[src/rtl/fetch_stage_pkg.sv]
// Shared types and constants for the instruction fetch stage and its IF/ID register.
package fetch_stage_pkg;

    localparam logic [31:0] NOP_INSTRUCTION = 32'h0000_0013;

    typedef logic [31:0] instruction_type;

    typedef struct packed {
        logic [31:0]     pc;
        instruction_type instruction;
        logic            valid;
    } if_id_type;

    function automatic logic [31:0] word_align(input logic [31:0] addr);
        return {addr[31:2], 2'b00};
    endfunction

endpackage

[src/rtl/fetch_stage_program_counter.sv]
// PC register and next-fetch-address mux; pc_next doubles as the instruction memory address.
module program_counter
    import fetch_stage_pkg::*;
#(
    parameter logic [31:0] RESET_PC = 32'h0000_0000,
    parameter logic [31:0] PC_STEP  = 32'd4
) (
    input  logic        clk,
    input  logic        reset,
    input  logic        stall,
    input  logic        branch_taken,
    input  logic [31:0] branch_target,
    output logic [31:0] pc_next,
    output logic [31:0] pc_q
);

    logic [31:0] pc_d;

    always_comb begin
        pc_d = pc_q + PC_STEP;
        if (reset) begin
            pc_d = RESET_PC;
        end else if (branch_taken) begin
            pc_d = word_align(branch_target);
        end else if (stall) begin
            pc_d = pc_q;
        end
    end

    assign pc_next = pc_d;

    always_ff @(posedge clk) begin
        if (reset) begin
            pc_q <= RESET_PC;
        end else begin
            pc_q <= pc_d;
        end
    end

endmodule

[src/rtl/fetch_stage.sv]
// IF stage: owns the PC, drives a 1-cycle-latency instruction memory and the IF/ID register.
module fetch_stage
    import fetch_stage_pkg::*;
#(
    parameter logic [31:0] RESET_PC = 32'h0000_0000,
    parameter logic [31:0] PC_STEP  = 32'd4
) (
    input  logic        clk,
    input  logic        reset,
    input  logic        stall,
    input  logic        branch_taken,
    input  logic [31:0] branch_target,
    output logic [31:0] imem_addr,
    input  logic [31:0] imem_rdata,
    output logic [31:0] if_id_pc,
    output logic [31:0] if_id_instruction,
    output logic        if_id_valid
);

    logic [31:0] pc_q;
    logic        fetch_valid_q;
    logic        fetch_valid_d;
    if_id_type   if_id_q;
    if_id_type   if_id_d;

    program_counter #(
        .RESET_PC (RESET_PC),
        .PC_STEP  (PC_STEP)
    ) u_program_counter (
        .clk           (clk),
        .reset         (reset),
        .stall         (stall),
        .branch_taken  (branch_taken),
        .branch_target (branch_target),
        .pc_next       (imem_addr),
        .pc_q          (pc_q)
    );

    // The redirect target is presented to memory in the branch cycle itself, so the
    // following word is on-path; only the first word after reset is treated as a bubble.
    always_comb begin
        fetch_valid_d = 1'b1;
        if_id_d       = if_id_q;
        if (branch_taken) begin
            if_id_d = '{pc: pc_q, instruction: NOP_INSTRUCTION, valid: 1'b0};
        end else if (!stall) begin
            if_id_d.pc          = pc_q;
            if_id_d.instruction = fetch_valid_q ? imem_rdata : NOP_INSTRUCTION;
            if_id_d.valid       = fetch_valid_q;
        end
    end

    always_ff @(posedge clk) begin
        if (reset) begin
            fetch_valid_q <= 1'b0;
            if_id_q       <= '{pc: RESET_PC, instruction: NOP_INSTRUCTION, valid: 1'b0};
        end else begin
            fetch_valid_q <= fetch_valid_d;
            if_id_q       <= if_id_d;
        end
    end

    assign if_id_pc          = if_id_q.pc;
    assign if_id_instruction = if_id_q.instruction;
    assign if_id_valid       = if_id_q.valid;

endmodule

[config.mk]
export PLATFORM = asap7
export DESIGN_NAME = fetch_stage
export DESIGN_NICKNAME = d
export VERILOG_FILES = /design/src/rtl/fetch_stage_pkg.sv /design/src/rtl/fetch_stage_program_counter.sv /design/src/rtl/fetch_stage.sv
export SDC_FILE = /design/constraint.sdc
export NUM_CORES = 1
export LEC_CHECK = 0
export ABC_AREA = 1
export BUFFER_PORTS_ARGS = -buffer_cell BUFx4_ASAP7_75t_R
export CAP_MARGIN = 15
export CORE_UTILIZATION = 35
export CORNER = TC
export CTS_CLUSTER_SIZE = 30
export DETAILED_ROUTE_END_ITERATION = 8
export PLACE_DENSITY_LB_ADDON = 0.25
export SLEW_MARGIN = 20
export SYNTH_ARGS = -nofsm -noshare
export SYNTH_HDL_FRONTEND = slang
export SYNTH_HIERARCHICAL = 1
export SYNTH_MINIMUM_KEEP_SIZE = 0
export SYNTH_SLANG_ARGS = --single-unit
[constraint.sdc]
# times in ps, capacitances in fF
create_clock -name clk -period 246 [get_ports clk]
set_input_delay 12.3 -clock clk [delete_from_list [all_inputs] [get_ports clk]]
set_output_delay 12.3 -clock clk [all_outputs]
set_load 0.5 [all_outputs]
[asap7_excerpts/config.mk]
# From asap7/config.mk (excerpt)
# The design's config.mk overrides what is set with ?=.
export DONT_USE_CELLS          = *x1p*_ASAP7* *xp*_ASAP7*
export DONT_USE_CELLS          += SDF* ICG*
export MIN_ROUTING_LAYER       ?= M2
export MIN_CLK_ROUTING_LAYER   ?= M4
export MAX_ROUTING_LAYER       ?= M7
[asap7_excerpts/tech.lef]
# From asap7/lef/asap7_tech_1x_201209.lef (excerpt)
LAYER M1
  TYPE ROUTING ;
  DIRECTION VERTICAL ;
  PITCH 0.036 ;
  WIDTH 0.018 ;
END M1
LAYER M2
  TYPE ROUTING ;
  DIRECTION HORIZONTAL ;
  WIDTH 0.018 ;
  PITCH 0.045 0.036 ;
END M2
LAYER M3
  TYPE ROUTING ;
  DIRECTION VERTICAL ;
  PITCH 0.036 ;
  WIDTH 0.018 ;
END M3
LAYER M4
  TYPE ROUTING ;
  DIRECTION HORIZONTAL ;
  PITCH 0.048 ;
  WIDTH 0.024 ;
END M4
LAYER M5
  TYPE ROUTING ;
  DIRECTION VERTICAL ;
  PITCH 0.048 ;
  WIDTH 0.024 ;
END M5
LAYER M6
  TYPE ROUTING ;
  DIRECTION HORIZONTAL ;
  PITCH 0.064 ;
  WIDTH 0.032 ;
END M6
LAYER M7
  TYPE ROUTING ;
  DIRECTION VERTICAL ;
  PITCH 0.064 ;
  WIDTH 0.032 ;
  TYPE ROUTING ;
  DIRECTION VERTICAL ;
END M7
# From asap7/lef/asap7sc7p5t_28_R_1x_220121a.lef (excerpt)
SITE asap7sc7p5t
  CLASS CORE ;
  SIZE 0.054 BY 0.270 ;
END asap7sc7p5t
[asap7_excerpts/setRC.tcl]
# From asap7/setRC.tcl (excerpt)
# kohm/um and fF/um, for estimates until the routed wires are extracted.
set_layer_rc -layer M2 -resistance 4.62311E-02 -capacitance 1.84542E-01
set_layer_rc -layer M3 -resistance 3.63251E-02 -capacitance 1.53955E-01
set_layer_rc -layer M4 -resistance 2.03083E-02 -capacitance 1.89434E-01
set_layer_rc -layer M5 -resistance 1.93005E-02 -capacitance 1.71593E-01
set_layer_rc -layer M6 -resistance 1.18619E-02 -capacitance 1.76146E-01
set_layer_rc -layer M7 -resistance 1.25311E-02 -capacitance 1.47030E-01
set_wire_rc -signal -resistance 3.23151E-02 -capacitance 1.73323E-01
set_wire_rc -clock -resistance 5.13971E-02 -capacitance 1.44549E-01
[asap7_excerpts/cells.lib]
/* An excerpt, not the whole library; the values are those that the flow read. Cells: for some kinds
   of gate, the type with the most total area after synthesis of run 1. Some cells of the worst
   setup path after synthesis of run 1 are included. Delay tables are given for some arcs of that
   path, cut to the rows and columns near its slews and loads. The other tables are samples, cut to
   their first index points. All files have the units and conditions of the first. Everything else
   is left out. */
/* asap7/lib/NLDM/asap7sc7p5t_AO_RVT_TT_nldm_211120.lib.gz */
library (asap7sc7p5t_AO_RVT_TT_nldm_211120) {
  delay_model : table_lookup;
  capacitive_load_unit (1,ff);
  leakage_power_unit : "1pW";
  time_unit : "1ps";
  voltage_unit : "1V";
  nom_temperature : 25;
  nom_voltage : 0.7;
  operating_conditions (PVT_0P7V_25C) {
    process : 1;
    temperature : 25;
    voltage : 0.7;
  }
  lu_table_template (delay_template_7x7_x1) {
    variable_1 : input_net_transition;
    variable_2 : total_output_net_capacitance;
  }
  power_lut_template (power_template_7x7_x1) {
    variable_1 : input_transition_time;
    variable_2 : total_output_net_capacitance;
  }
  cell (AOI21x1_ASAP7_75t_R) {
    area : 0.11664;
    leakage_power () {
      value : 126.959;
    }
    pin (Y) {
      direction : output;
      function : "(!A1 * !B) + (!A2 * !B)";
      max_capacitance : 23.04;
      timing () {
        related_pin : "A2";
        timing_sense : negative_unate;
        timing_type : combinational;
        cell_rise (delay_template_7x7_x1) {
          index_1 ("10, 20, 40");
          index_2 ("0.36, 0.72");
          values ( \
            "10.205, 11.6247", \
            "12.4691, 14.1163", \
            "15.6743, 17.6764" \
          );
        }
      }
      internal_power () {
        related_pin : "B";
        when : "(!A1 * !A2)";
        rise_power (power_template_7x7_x1) {
          index_1 ("5, 10, 20");
          index_2 ("0.36, 0.72");
          values ( \
            "0.253657, 0.257604", \
            "0.247912, 0.252821", \
            "0.24765, 0.247589" \
          );
        }
      }
    }
    pin (A1) {
      direction : input;
      capacitance : 1.11252;
    }
    pin (A2) {
      direction : input;
      capacitance : 0.963289;
    }
    pin (B) {
      direction : input;
      capacitance : 1.13437;
    }
  }
}
/* asap7/lib/NLDM/asap7sc7p5t_OA_RVT_TT_nldm_211120.lib.gz */
library (asap7sc7p5t_OA_RVT_TT_nldm_211120) {
  cell (OAI21x1_ASAP7_75t_R) {
    area : 0.11664;
    leakage_power () {
      value : 140.085;
    }
    pin (Y) {
      direction : output;
      function : "(!A1 * !A2) + (!B)";
      max_capacitance : 46.08;
    }
    pin (A1) {
      direction : input;
      capacitance : 1.1124;
    }
    pin (A2) {
      direction : input;
      capacitance : 0.952497;
    }
    pin (B) {
      direction : input;
      capacitance : 1.25069;
    }
  }
}
/* asap7/lib/NLDM/asap7sc7p5t_SEQ_RVT_TT_nldm_220123.lib */
library (asap7sc7p5t_SEQ_RVT_TT_nldm_220123) {
  lu_table_template (delay_template_7x7) {
    variable_1 : input_net_transition;
    variable_2 : total_output_net_capacitance;
  }
  power_lut_template (passive_power_template_7x1) {
    variable_1 : input_transition_time;
  }
  cell (DFFHQNx1_ASAP7_75t_R) {
    area : 0.2916;
    leakage_power () {
      value : 229.737;
    }
    pin (QN) {
      direction : output;
      function : "IQN";
      max_capacitance : 46.08;
      timing () {
        related_pin : "CLK";
        timing_sense : non_unate;
        timing_type : rising_edge;
        cell_rise (delay_template_7x7) {
          index_1 ("5, 10, 20");
          index_2 ("2.88, 5.76");
          values ( \
            "59.6949, 73.0025", \
            "61.4278, 74.7336", \
            "64.6866, 77.9935" \
          );
        }
      }
    }
    pin (CLK) {
      direction : input;
      capacitance : 0.474736;
      internal_power () {
        when : "(!D * !QN)";
        fall_power (passive_power_template_7x1) {
          index_1 ("5, 10, 20");
          values ( \
            "0.573837, 0.570405, 0.564506" \
          );
        }
      }
    }
    pin (D) {
      direction : input;
      capacitance : 0.558822;
    }
    ff (IQN,IQNN) {
      clocked_on : "CLK";
      next_state : "!D";
    }
  }
}
/* asap7/lib/NLDM/asap7sc7p5t_SIMPLE_RVT_TT_nldm_211120.lib.gz */
library (asap7sc7p5t_SIMPLE_RVT_TT_nldm_211120) {
  lu_table_template (delay_template_7x7_x1) {
    variable_1 : input_net_transition;
    variable_2 : total_output_net_capacitance;
  }
  cell (NAND2x2_ASAP7_75t_R) {
    area : 0.1458;
    pin (Y) {
      direction : output;
      function : "(!A) + (!B)";
      max_capacitance : 92.16;
      timing () {
        related_pin : "A";
        timing_sense : negative_unate;
        timing_type : combinational;
        cell_rise (delay_template_7x7_x1) {
          index_1 ("20, 40");
          index_2 ("5.76, 11.52, 23.04");
          values ( \
            "24.5359, 36.0475, 58.9927", \
            "32.0861, 43.7188, 66.3631" \
          );
        }
      }
    }
    pin (A) {
      direction : input;
      capacitance : 1.92205;
    }
    pin (B) {
      direction : input;
      capacitance : 2.03952;
    }
  }
  cell (NOR2x2_ASAP7_75t_R) {
    area : 0.1458;
    pin (Y) {
      direction : output;
      function : "(!A * !B)";
      max_capacitance : 92.16;
      timing () {
        related_pin : "B";
        timing_sense : negative_unate;
        timing_type : combinational;
        cell_fall (delay_template_7x7_x1) {
          index_1 ("20, 40, 80");
          index_2 ("5.76, 11.52");
          values ( \
            "20.0166, 29.4381", \
            "26.3428, 36.6075", \
            "35.2838, 48.8873" \
          );
        }
      }
    }
    pin (A) {
      direction : input;
      capacitance : 1.93079;
    }
    pin (B) {
      direction : input;
      capacitance : 2.05083;
    }
  }
  cell (OR2x2_ASAP7_75t_R) {
    area : 0.08748;
    pin (Y) {
      direction : output;
      function : "(A) + (B)";
      max_capacitance : 92.16;
      timing () {
        related_pin : "A";
        timing_sense : positive_unate;
        timing_type : combinational;
        cell_rise (delay_template_7x7_x1) {
          index_1 ("20, 40");
          index_2 ("1.44, 2.88, 5.76");
          values ( \
            "23.8738, 27.2537, 33.3505", \
            "29.8404, 33.2585, 39.3659" \
          );
        }
      }
    }
    pin (A) {
      direction : input;
      capacitance : 0.506717;
    }
    pin (B) {
      direction : input;
      capacitance : 0.520764;
    }
  }
}
---- Cells and area after synthesis of run 1, for the excerpt's cell types ----
cells by type
  cell                           count  total area (um^2)
  DFFHQNx1                       98     28.577
  AOI21x1                        101    11.781
  OAI21x1                        67     7.815
  NAND2x2                        4      0.583
  NOR2x2                         4      0.583
  OR2x2                          2      0.175
  types not in the excerpt (21)  405    36.202
  all cells                      681    85.716

---- Slew, load and delay along the worst setup path after synthesis of run 1 ----
No wires, ideal clock.
start of the path
  path type ............................... register to register
  launch clock arrival .................... 0.0 ps
arcs
  cell      timing arc  transitions   input slew (ps)  fanout  load capacitance (fF)  arc delay (ps)  arrival at the output (ps)
  DFFHQNx1  CLK -> QN   rise -> rise  0.0              4       4.29                   64.5            64.5
  NOR2x2    A -> Y      rise -> fall  48.7             2       2.37                   22.1            86.5
  NAND2x2   A -> Y      fall -> rise  22.3             6       7.98                   29.8            116.4
  NOR2x2    B -> Y      rise -> fall  43.1             5       7.75                   30.7            147.0
  NAND3x2   A -> Y      fall -> rise  35.4             5       4.60                   27.2            174.2
  OR2x2     A -> Y      rise -> rise  34.5             1       1.92                   29.4            203.6
  NAND2x2   A -> Y      rise -> fall  13.7             2       1.92                   10.2            213.7
  AOI21x1   A2 -> Y     fall -> rise  14.6             1       0.56                   12.1            225.8
end of the path
  arrival time ............................ 225.8 ps
  data required time ...................... 224.8 ps
  path slack .............................. -1.0 ps

==> flow_summary.ini, run 1 <==
[status]
status = finished with violations
violations = setup timing

[pwr]
power.static_leakage_nw = 114
max-vdd-ir-drop_uv = 2660
powerDensity_mw_per_mm2 = 8570

[routing]
number_of_remaining_drc_errors = 0
starting_drt_drc_count = 64
wire_per_inst_um = 1.72
route.antenna.remaining_nets = 0
vias_per_cell = 5.91
drt_first_pass_iters = 2
drt_wl_total_mm = 1.95
num_vias = 6693

[cts]
tritoncts_num_sinks = 98
worstSkewPairLatency_ps = 68
level_count_of_the_clock_h_tree = 3
clock_path_buffers = 2
cts_tree = built
ctsRootBufferMaster = BUFx4
cts.reportedPaths.clkPinSlew_ps = 28
cts_buffers = 9

[global_route]
first_global_vias = 6382
grt_use_total = 0.0778
gr-usage-m2 = 0.191
grt.busiest_layer = M2
grt.m4_usage = 0.0247
grt_max_degree = 50
grt.overflow.total = 0
global_route_wire_length_before_repair_mm = 3.10
gr-usage-m3 = 0.147

[critical_path]
critical_path.top_delay_family = simple AND/OR/NAND/NOR gates
cp.buffers_inverters = 2
data_required_critical_path_ps = 234
worstSetupEndpointType = output port
crit_arrival_ps = 319
crit_path_max_incr_delay_ps = 65
crit_fanout = 5
slowest_stage = DFFHQNx1
setup.worst_path.start_class = register
worstSetupPathType = reg -> out
worstPathCellList = NOR2x2 -> NAND2x2 -> BUFx6f -> NOR2x2 -> AND2x4 -> NAND2x2 -> XOR2x2 -> AOI21x1 -> BUFx4f

[place]
buffer_ports.inserted = 162
gp_congestion = 0.559
hpwlAfterDp_mm = 1.48
placed_cells_incl_taps = 980

[layout]
post-route-util = 0.508
fraction_of_final_layout_cells_sized_beyond_drive_strength_1 = 0.462
seq_area_um2 = 28.6
syn2layout_area_growth_pct = 42.3
fin_cells = 1133
multiInputGateArea_um2 = 49.1
num-nets-final = 1084
layout.cells.most_common_list = BUFx4 (141), BUFx2 (120), INVx1 (102), AOI21x1 (101), DFFHQNx1 (98)
layout_commonest_cell = BUFx4
final.fill_count = 1242
insertedDiodeCount = 0

[synthesis]
post_synth_num_cell_types = 27
synth.area.top_cells = DFFHQNx1 (33%), AOI21x1 (14%), OAI21x1 (9.1%)
yosys_register_bits = 98
yosysTopAreaCell = DFFHQNx1
cell_area_synth_um2 = 85.7
syn_area_per_cell_um2 = 0.126
syn-num-nets = 749
top_area_cell_type_share_of_the_netlist_area = 0.333
synth-seq-area-share = 0.333
synthesis.instances = 681
ys.warnings.count = 33

[floorplanning]
floorplan.die.height_um = 17.6
width_of_the_die_um = 17.6
design.core.area_um2 = 240
boundaryPins = 165
std_cell_rows = 57
start_util = 0.357
dieArea_um2 = 311

[sta]
final.min_clock_period_ps = 331
timing.final.hold_violations = 0
finalWorstSetupSlack_ps = -84.9
setup-tns-final_ps = -2129
setup_viol_count_final = 39
fmaxAchievable_mhz = 3020
unrepaired_setup_endpoints_after_global_routing = true
relSlewSlack = 0.559
layout_worst_path_cycle_share = 1.35
timing_worst_slew_pin_value_ps = 141
drv_slew = 0
final.setup_skew_ps = 5.46

[run]
timing.max_cap.violations = 0

[min_path]
min-delay-path-class = in -> reg
[per-layer routing]
layer / routed length (µm) / vias up / part of all wire
M1: - / 2822 / -
M2: 825 / 3533 / 0.42
M3: 899 / 266 / 0.46
M4: 159 / 72 / 0.082
M5: 64 / 0 / 0.033
M6: 0 / 0 / 0
M7: 0 / - / 0
[path summary, 6_finish.rpt]
path                              from                    endpoint  slack (ps)  cells past startpoint
min                       branch_taken  u_program_counter/pc_q[19]           5                      4
max          u_program_counter/pc_q[3]               imem_addr[19]         -85                      9
max reg2reg  u_program_counter/pc_q[3]  u_program_counter/pc_q[19]         -15                      9
min reg2reg  u_program_counter/pc_q[0]   u_program_counter/pc_q[0]          64                      2
[logic make-up (layout without fill, tap and decap cells)]
| family | count (synthesis) | count (layout) | share of synthesized area |
|---|---|---|---|
| AND/OR/NAND/NOR | 205 | 205 | 0.261 |
| AO/OA/AOI/OAI | 211 | 211 | 0.279 |
| XOR/XNOR | 12 | 12 | 0.0228 |
| flip-flops | 98 | 98 | 0.333 |
| buffers and inverters | 155 | 493 | 0.104 |
[registers in the layout (all words and copies together), names as in the netlist]
name and count:
fetch_valid_q 1, if_id_pc 32, u_program_counter/pc_q 32, if_id_instruction 32, if_id_valid 1
[synthesized netlist by cell type]
| cell type | instances |
|---|---|
| OAI21x1 | 67 |
| BUFx12f | 2 |
| OA21x2 | 36 |
| BUFx2 | 28 |
| NAND2x2 | 4 |
| NOR2x2 | 4 |
| NAND3x1 | 43 |
| BUFx3 | 7 |
| OR2x2 | 2 |
| XOR2x1 | 2 |
| AOI21x1 | 101 |
| INVx3 | 3 |
| AND2x4 | 1 |
| AND2x2 | 10 |
| BUFx6f | 3 |
| INVx2 | 4 |
| NAND3x2 | 2 |
| INVx1 | 106 |
| NAND2x1 | 88 |
| OR3x1 | 2 |
| NOR2x1 | 37 |
| BUFx4f | 2 |
| AO21x1 | 7 |
| NOR3x1 | 5 |
| AND3x1 | 7 |
| XOR2x2 | 10 |
| DFFHQNx1 | 98 |
[report_power, final]
| part | switching [mW] | leakage (nW) | internal (mW) |
|---|---|---|---|
| Sequential | 0.0125 | 21.9 | 0.491 |
| Clock | 0.162 | 1.62 | 0.0824 |
| Combinational | 0.143 | 90.8 | 0.154 |
[repair_timing]
| item | CTS | global route |
|---|---|---|
| setup buffers | 10 | 11 |
| gates resized for setup | 53 | 6 |
| pin swaps | 49 | 36 |
| endpoints found under the hold margin | 63 | 4 |
| setup endpoints to repair | 40 | 45 |
| hold buffers | 116 | 4 |
[final cells by class]
class                           count  area share
Clock buffer                       10     0.00849
Inverter                          113      0.0424
Clock inverter                      4     0.00287
Sequential cell                    98       0.234
Timing Repair Buffer              366       0.282
Multi-Input combinational cell    428       0.402
Tap cell                          114      0.0273
[metrics by stage]
stage	power [mW]	hold slack (ps)	setup WS, ps	area [µm²]
floorplan	0.678	21.2	-0.994	85.7
global placement	0.777	47.5	-24.3	108
detailed placement	0.777	47.8	-22.5	108
CTS	1.05	0.231	-91.1	120
global route	1.08	0.143	-96.8	122
finish	1.04	4.54	-84.9	122
[worst min-delay path: stages]
cell,delay (ps)
BUFx4,21
INVx2,20
OAI21x1,21
AOI21x1,9
No activity file was read; power rests on OpenSTA's default activity.
==> inputs of run 2 (changes only) <==
--- a/config.mk
+++ b/config.mk
@@ -8,11 +8,13 @@
 export ABC_AREA = 1
 export BUFFER_PORTS_ARGS = -buffer_cell BUFx4_ASAP7_75t_R
 export CAP_MARGIN = 15
-export CORE_UTILIZATION = 35
+export CELL_PAD_IN_SITES_DETAIL_PLACEMENT = 1
+export CELL_PAD_IN_SITES_GLOBAL_PLACEMENT = 2
+export CORE_UTILIZATION = 31
 export CORNER = TC
 export CTS_CLUSTER_SIZE = 30
 export DETAILED_ROUTE_END_ITERATION = 8
-export PLACE_DENSITY_LB_ADDON = 0.25
+export PLACE_DENSITY = 0.86
 export SLEW_MARGIN = 20
 export SYNTH_ARGS = -nofsm -noshare
 export SYNTH_HDL_FRONTEND = slang
==> run 2 against run 1 <==
Compared with the run above:
- clock power rose by 30%
- sequential share of layout area fell by 0.36 points
- first-iteration DRC count fell by 6.3%
- the flow still finishes with violations (setup timing)
- critical path type unchanged
==> flow_summary.ini, run 2 (synthesis results as in run 1) <==
[cts]
cts_tree = built
cts.reportedPaths.clkPinSlew_ps = 30
level_count_of_the_clock_h_tree = 3
worstSkewPairLatency_ps = 68
clock_path_buffers = 2
ctsRootBufferMaster = BUFx4
tritoncts_num_sinks = 98
cts_buffers = 9

[sta]
finalHoldWorstSlack_ps = 4.42
unrepaired_setup_endpoints_after_global_routing = true
fmaxAchievable_mhz = 2930
finalWorstSetupSlack_ps = -95.8
drv_slew = 0
final.min_clock_period_ps = 342
setup_viol_count_final = 47
layout_worst_path_cycle_share = 1.39
final.setup_skew_ps = 4.85
timing_worst_slew_pin_value_ps = 147
relSlewSlack = 0.541
timing.final.hold_violations = 0
setup-tns-final_ps = -2547

[pwr]
powerDensity_mw_per_mm2 = 9070
power.static_leakage_nw = 117
post-layout-total-power_mw = 1.12
max-vdd-ir-drop_uv = 3060

[layout]
final.fill_count = 1805
layout.cells.most_common_list = BUFx4 (148), BUFx2 (131), INVx1 (102), AOI21x1 (101), DFFHQNx1 (98)
fraction_of_final_layout_cells_sized_beyond_drive_strength_1 = 0.471
multiInputGateArea_um2 = 48.8
syn2layout_area_growth_pct = 44.5
post-route-util = 0.454
num-nets-final = 1105
layout_commonest_cell = BUFx4
seq_area_um2 = 28.6
insertedDiodeCount = 0

[critical_path]
slowest_stage = DFFHQNx1
worstPathCellList = NOR2x2 -> NAND2x2 -> BUFx3 -> NOR2x2 -> BUFx3 -> XOR2x2 -> OA21x2 -> BUFx4
setup.worst_path.start_class = register
crit_fanout = 6
worstSetupPathType = reg -> out
critical_path.top_delay_family = buffers and inverters
crit_arrival_ps = 330
data_required_critical_path_ps = 234
crit_path_max_incr_delay_ps = 66
cp.buffers_inverters = 3
worstSetupEndpointType = output port

[floorplanning]
design.core.area_um2 = 273
start_util = 0.314
floorplan.die.height_um = 18.6
dieArea_um2 = 347
boundaryPins = 165
std_cell_rows = 61
width_of_the_die_um = 18.6

[global_route]
grt.overflow.total = 0
grt_use_total = 0.0792
global_route_wire_length_before_repair_mm = 3.53
first_global_vias = 6991
grt_max_degree = 47

[status]
violations = setup timing
status = finished with violations

[routing]
vias_per_cell = 5.95
number_of_remaining_drc_errors = 0
drt_first_pass_iters = 2
route.antenna.remaining_nets = 0
num_vias = 6928
starting_drt_drc_count = 60
wire_per_inst_um = 1.92
drt_wl_total_mm = 2.23

[run]
timing.max_cap.violations = 0

[place]
gp_congestion = 0.542
buffer_ports.inserted = 162
preCtsSetupSlack_ps = -22.9
hpwlAfterDp_mm = 1.60

[min_path]
min-delay-path-class = in -> reg
[run 2: cell types whose count changed in the layout (fill, tap and decap cells not counted), sizes merged]
| cell | delta |
|---|---|
| BUF | +24 |
| INV | -1 |
[run 2: repair_timing]
item / CTS / global route
setup buffers: 18 / 11
endpoints found under the hold margin: 63 / 7
hold buffers: 123 / 7
pin swaps: 40 / 33
endpoints found under the setup margin: 46 / 51
resized for setup: 36 / 7
[run 2: area by class of cell]
| class | instances | area share |
|---|---|---|
| multi-input combinational | 428 | 0.394 |
| timing repair buffer | 387 | 0.289 |
| sequential | 98 | 0.231 |
| inverter | 113 | 0.0416 |
| tap | 122 | 0.0287 |
| clock buffer | 13 | 0.0141 |
| clock inverter | 3 | 0.00259 |
[run 2: metal layers]
layer	vias to the layer above	wire length [µm]	track usage
M3	268	1090	0.162
M4	75	174	0.0307
M2	3718	915	0.177
M5	0	56	0.0159
M7	-	0	0
M1	2867	-	-
M6	0	0	0
[run 2: path summary, 6_finish.rpt]
| check | slack (ps) | end | cells past startpoint | startpoint |
|---|---|---|---|---|
| max | -96 | imem_addr[7] | 8 | u_program_counter/pc_q[2] |
| min | 4 | u_program_counter/pc_q[21] | 4 | stall |
| max reg2reg | -25 | u_program_counter/pc_q[20] | 8 | u_program_counter/pc_q[4] |
| min reg2reg | 64 | u_program_counter/pc_q[0] | 2 | u_program_counter/pc_q[0] |
[run 2: through the flow]
stage,area [µm²],std cells
final,124,1164
after global routing,124,1164
after CTS,123,1152
after detailed placement,109,997
after global placement,109,997
after floorplan,85.7,681
[run 2: power breakdown]
group,internal [mW],switching [mW]
Combinational,0.157,0.147
Clock,0.143,0.173
Sequential,0.491,0.0127
Total,0.791,0.332
[run 2: worst reg2reg max path, stage by stage (launching register included)]
cell and delay, ps:
DFFHQNx1 61, NOR2x1 23, NAND2x2 31, NOR2x1 27
NAND3x1 39, BUFx3 29, OAI21x1 14, BUFx3 24
AOI21x1 11
==> inputs of run 3 (changes only) <==
--- a/config.mk
+++ b/config.mk
@@ -15,6 +15,7 @@
 export CTS_CLUSTER_SIZE = 30
 export DETAILED_ROUTE_END_ITERATION = 8
 export PLACE_DENSITY = 0.86
+export SETUP_SLACK_MARGIN = 15.0
 export SLEW_MARGIN = 20
 export SYNTH_ARGS = -nofsm -noshare
 export SYNTH_HDL_FRONTEND = slang
==> run 3 against run 2 <==
Compared with the run above:
- sequential share of layout area is 0.21 points higher
- the flow still finishes with violations (setup timing)
- global-route usage fell by 0.084 points
- clock skew up 0.84 ps
- critical path depth increased by 1
- die area unchanged
- first-iteration DRC count rose by 45%
- critical path type unchanged
- flip-flop and latch count did not move
- non-clock buffer count is 21 lower
==> flow_summary.ini, run 3 (synthesis results as in run 1) <==
[layout]
num-nets-final = 1084
layout_commonest_cell = BUFx4
fraction_of_final_layout_cells_sized_beyond_drive_strength_1 = 0.463
insertedDiodeCount = 0
finish.instance_area_um2 = 123
layout.cells.most_common_list = BUFx4 (143), BUFx2 (125), INVx1 (103), AOI21x1 (101), DFFHQNx1 (98)
syn2layout_area_growth_pct = 43.2
final.fill_count = 1831
fin_cells = 1142

[place]
hpwlAfterDp_mm = 1.58
placed_area_um2 = 108
buffer_ports.inserted = 162
gp_congestion = 0.541
placed_cells_incl_taps = 981

[critical_path]
cp.buffers_inverters = 3
crit_fanout = 5
worstSetupPathType = reg -> out
setup.worst_path.start_class = register
worstSetupEndpointType = output port
crit_path_max_incr_delay_ps = 61
critical_path.top_delay_family = simple AND/OR/NAND/NOR gates
worstPathCellList = NOR2x1 -> NAND2x2 -> BUFx6f -> NOR2x2 -> NAND3x2 -> BUFx3 -> OAI21x1 -> AOI21x1 -> BUFx4f
crit_arrival_ps = 323
data_required_critical_path_ps = 234
slowest_stage = DFFHQNx1

[floorplanning]
dieArea_um2 = 347
design.core.area_um2 = 273
floorplan.die.height_um = 18.6
boundaryPins = 165
std_cell_rows = 61
width_of_the_die_um = 18.6
start_util = 0.314

[pwr]
powerDensity_mw_per_mm2 = 9340
power.static_leakage_nw = 116
max-vdd-ir-drop_uv = 3610
post-layout-total-power_mw = 1.15

[sta]
layout_worst_path_cycle_share = 1.36
drv_slew = 0
fmaxAchievable_mhz = 2980
final.min_clock_period_ps = 335
timing_worst_slew_pin_value_ps = 154
relSlewSlack = 0.519
final.setup_skew_ps = 5.69
finalWorstSetupSlack_ps = -89.2
timing.final.hold_violations = 0
setup_viol_count_final = 44
unrepaired_setup_endpoints_after_global_routing = true

[cts]
cts.reportedPaths.clkPinSlew_ps = 32
level_count_of_the_clock_h_tree = 3
clock_path_buffers = 2
worstSkewPairLatency_ps = 69
cts_tree = built
ctsRootBufferMaster = BUFx4
cts_buffers = 9
tritoncts_num_sinks = 98

[routing]
drt_first_pass_iters = 4
num_vias = 6825
m4RoutedLength_um = 150
wire_per_inst_um = 1.92
vias_per_cell = 5.98
dr_wl_m3_mm = 1.05
route.layer.m2.wl_um = 916
number_of_remaining_drc_errors = 0
drt_wl_total_mm = 2.19
starting_drt_drc_count = 87
route.antenna.remaining_nets = 0

[run]
timing.max_cap.violations = 0

[global_route]
global_route_wire_length_before_repair_mm = 3.46
grt.overflow.total = 0
first_global_vias = 6797
grt_max_degree = 77
grt_use_total = 0.0784

[status]
violations = setup timing
status = finished with violations

[min_path]
min-delay-path-class = in -> reg
[run 3: layer usage]
metal	share of wire	vias to the layer above	track usage
M7	0	-	0
M6	0	0	0
M5	0.033	0	0.0211
M4	0.068	85	0.0242
M3	0.48	253	0.157
M2	0.42	3664	0.181
M1	-	2823	-
[run 3: final timing paths]
path              cells past startpoint                      start                         end  slack (ps)
setup / recovery                      9  u_program_counter/pc_q[4]               imem_addr[20]         -89
setup reg to reg                      9  u_program_counter/pc_q[4]  u_program_counter/pc_q[20]         -19
hold reg to reg                       2  u_program_counter/pc_q[1]   u_program_counter/pc_q[1]          64
hold / removal                        5              imem_rdata[2]        if_id_instruction[2]           4
[run 3: timing repair]
action                                  in CTS  in global routing
hold buffers                               119                  5
pin swaps                                   23                 24
setup buffers                               11                 13
endpoints found under the setup margin      52                 56
hold endpoints to repair                    63                  5
gates resized for setup                     50                  6
[run 3: where the power goes]
part / switching [mW] / internal [mW] / total, mW
sequential: 0.0131 / 0.491 / 0.504
clock: 0.169 / 0.178 / 0.346
combinational: 0.144 / 0.151 / 0.295
total: 0.325 / 0.820 / 1.15
[run 3: worst register-to-register path, delay by kind of cell, from the launching register on]
kind,cells,stage delay [ps]
DFF,1,61
AOI/OAI and AO/OA,2,24
and+or+nand+nor,4,90
buffers and inverters,3,77
[run 3: area by class of cell]
| type | count | area (µm²) | share of cell area |
|---|---|---|---|
| inverter | 113 | 5.16 | 0.0421 |
| multi-input combinational | 428 | 49.0 | 0.399 |
| clock inverter | 1 | 0.102 | 0.000832 |
| tap | 122 | 3.56 | 0.0290 |
| sequential | 98 | 28.6 | 0.233 |
| clock buffer | 14 | 2.19 | 0.0178 |
| timing repair buffer | 366 | 34.1 | 0.278 |
[run 3: stage by stage]
step	utilization	hold WS (ps)	TNS (ps)	worst slack, ps
after floorplan	-	21.2	0	0.300
after global placement	0.394	47.4	-253	-17.8
after detailed placement	0.394	48.1	-315	-20.9
after CTS	0.443	0.446	-2360	-94.9
after global routing	0.449	0.348	-2846	-101
final	0.449	4.01	-2388	-89.2
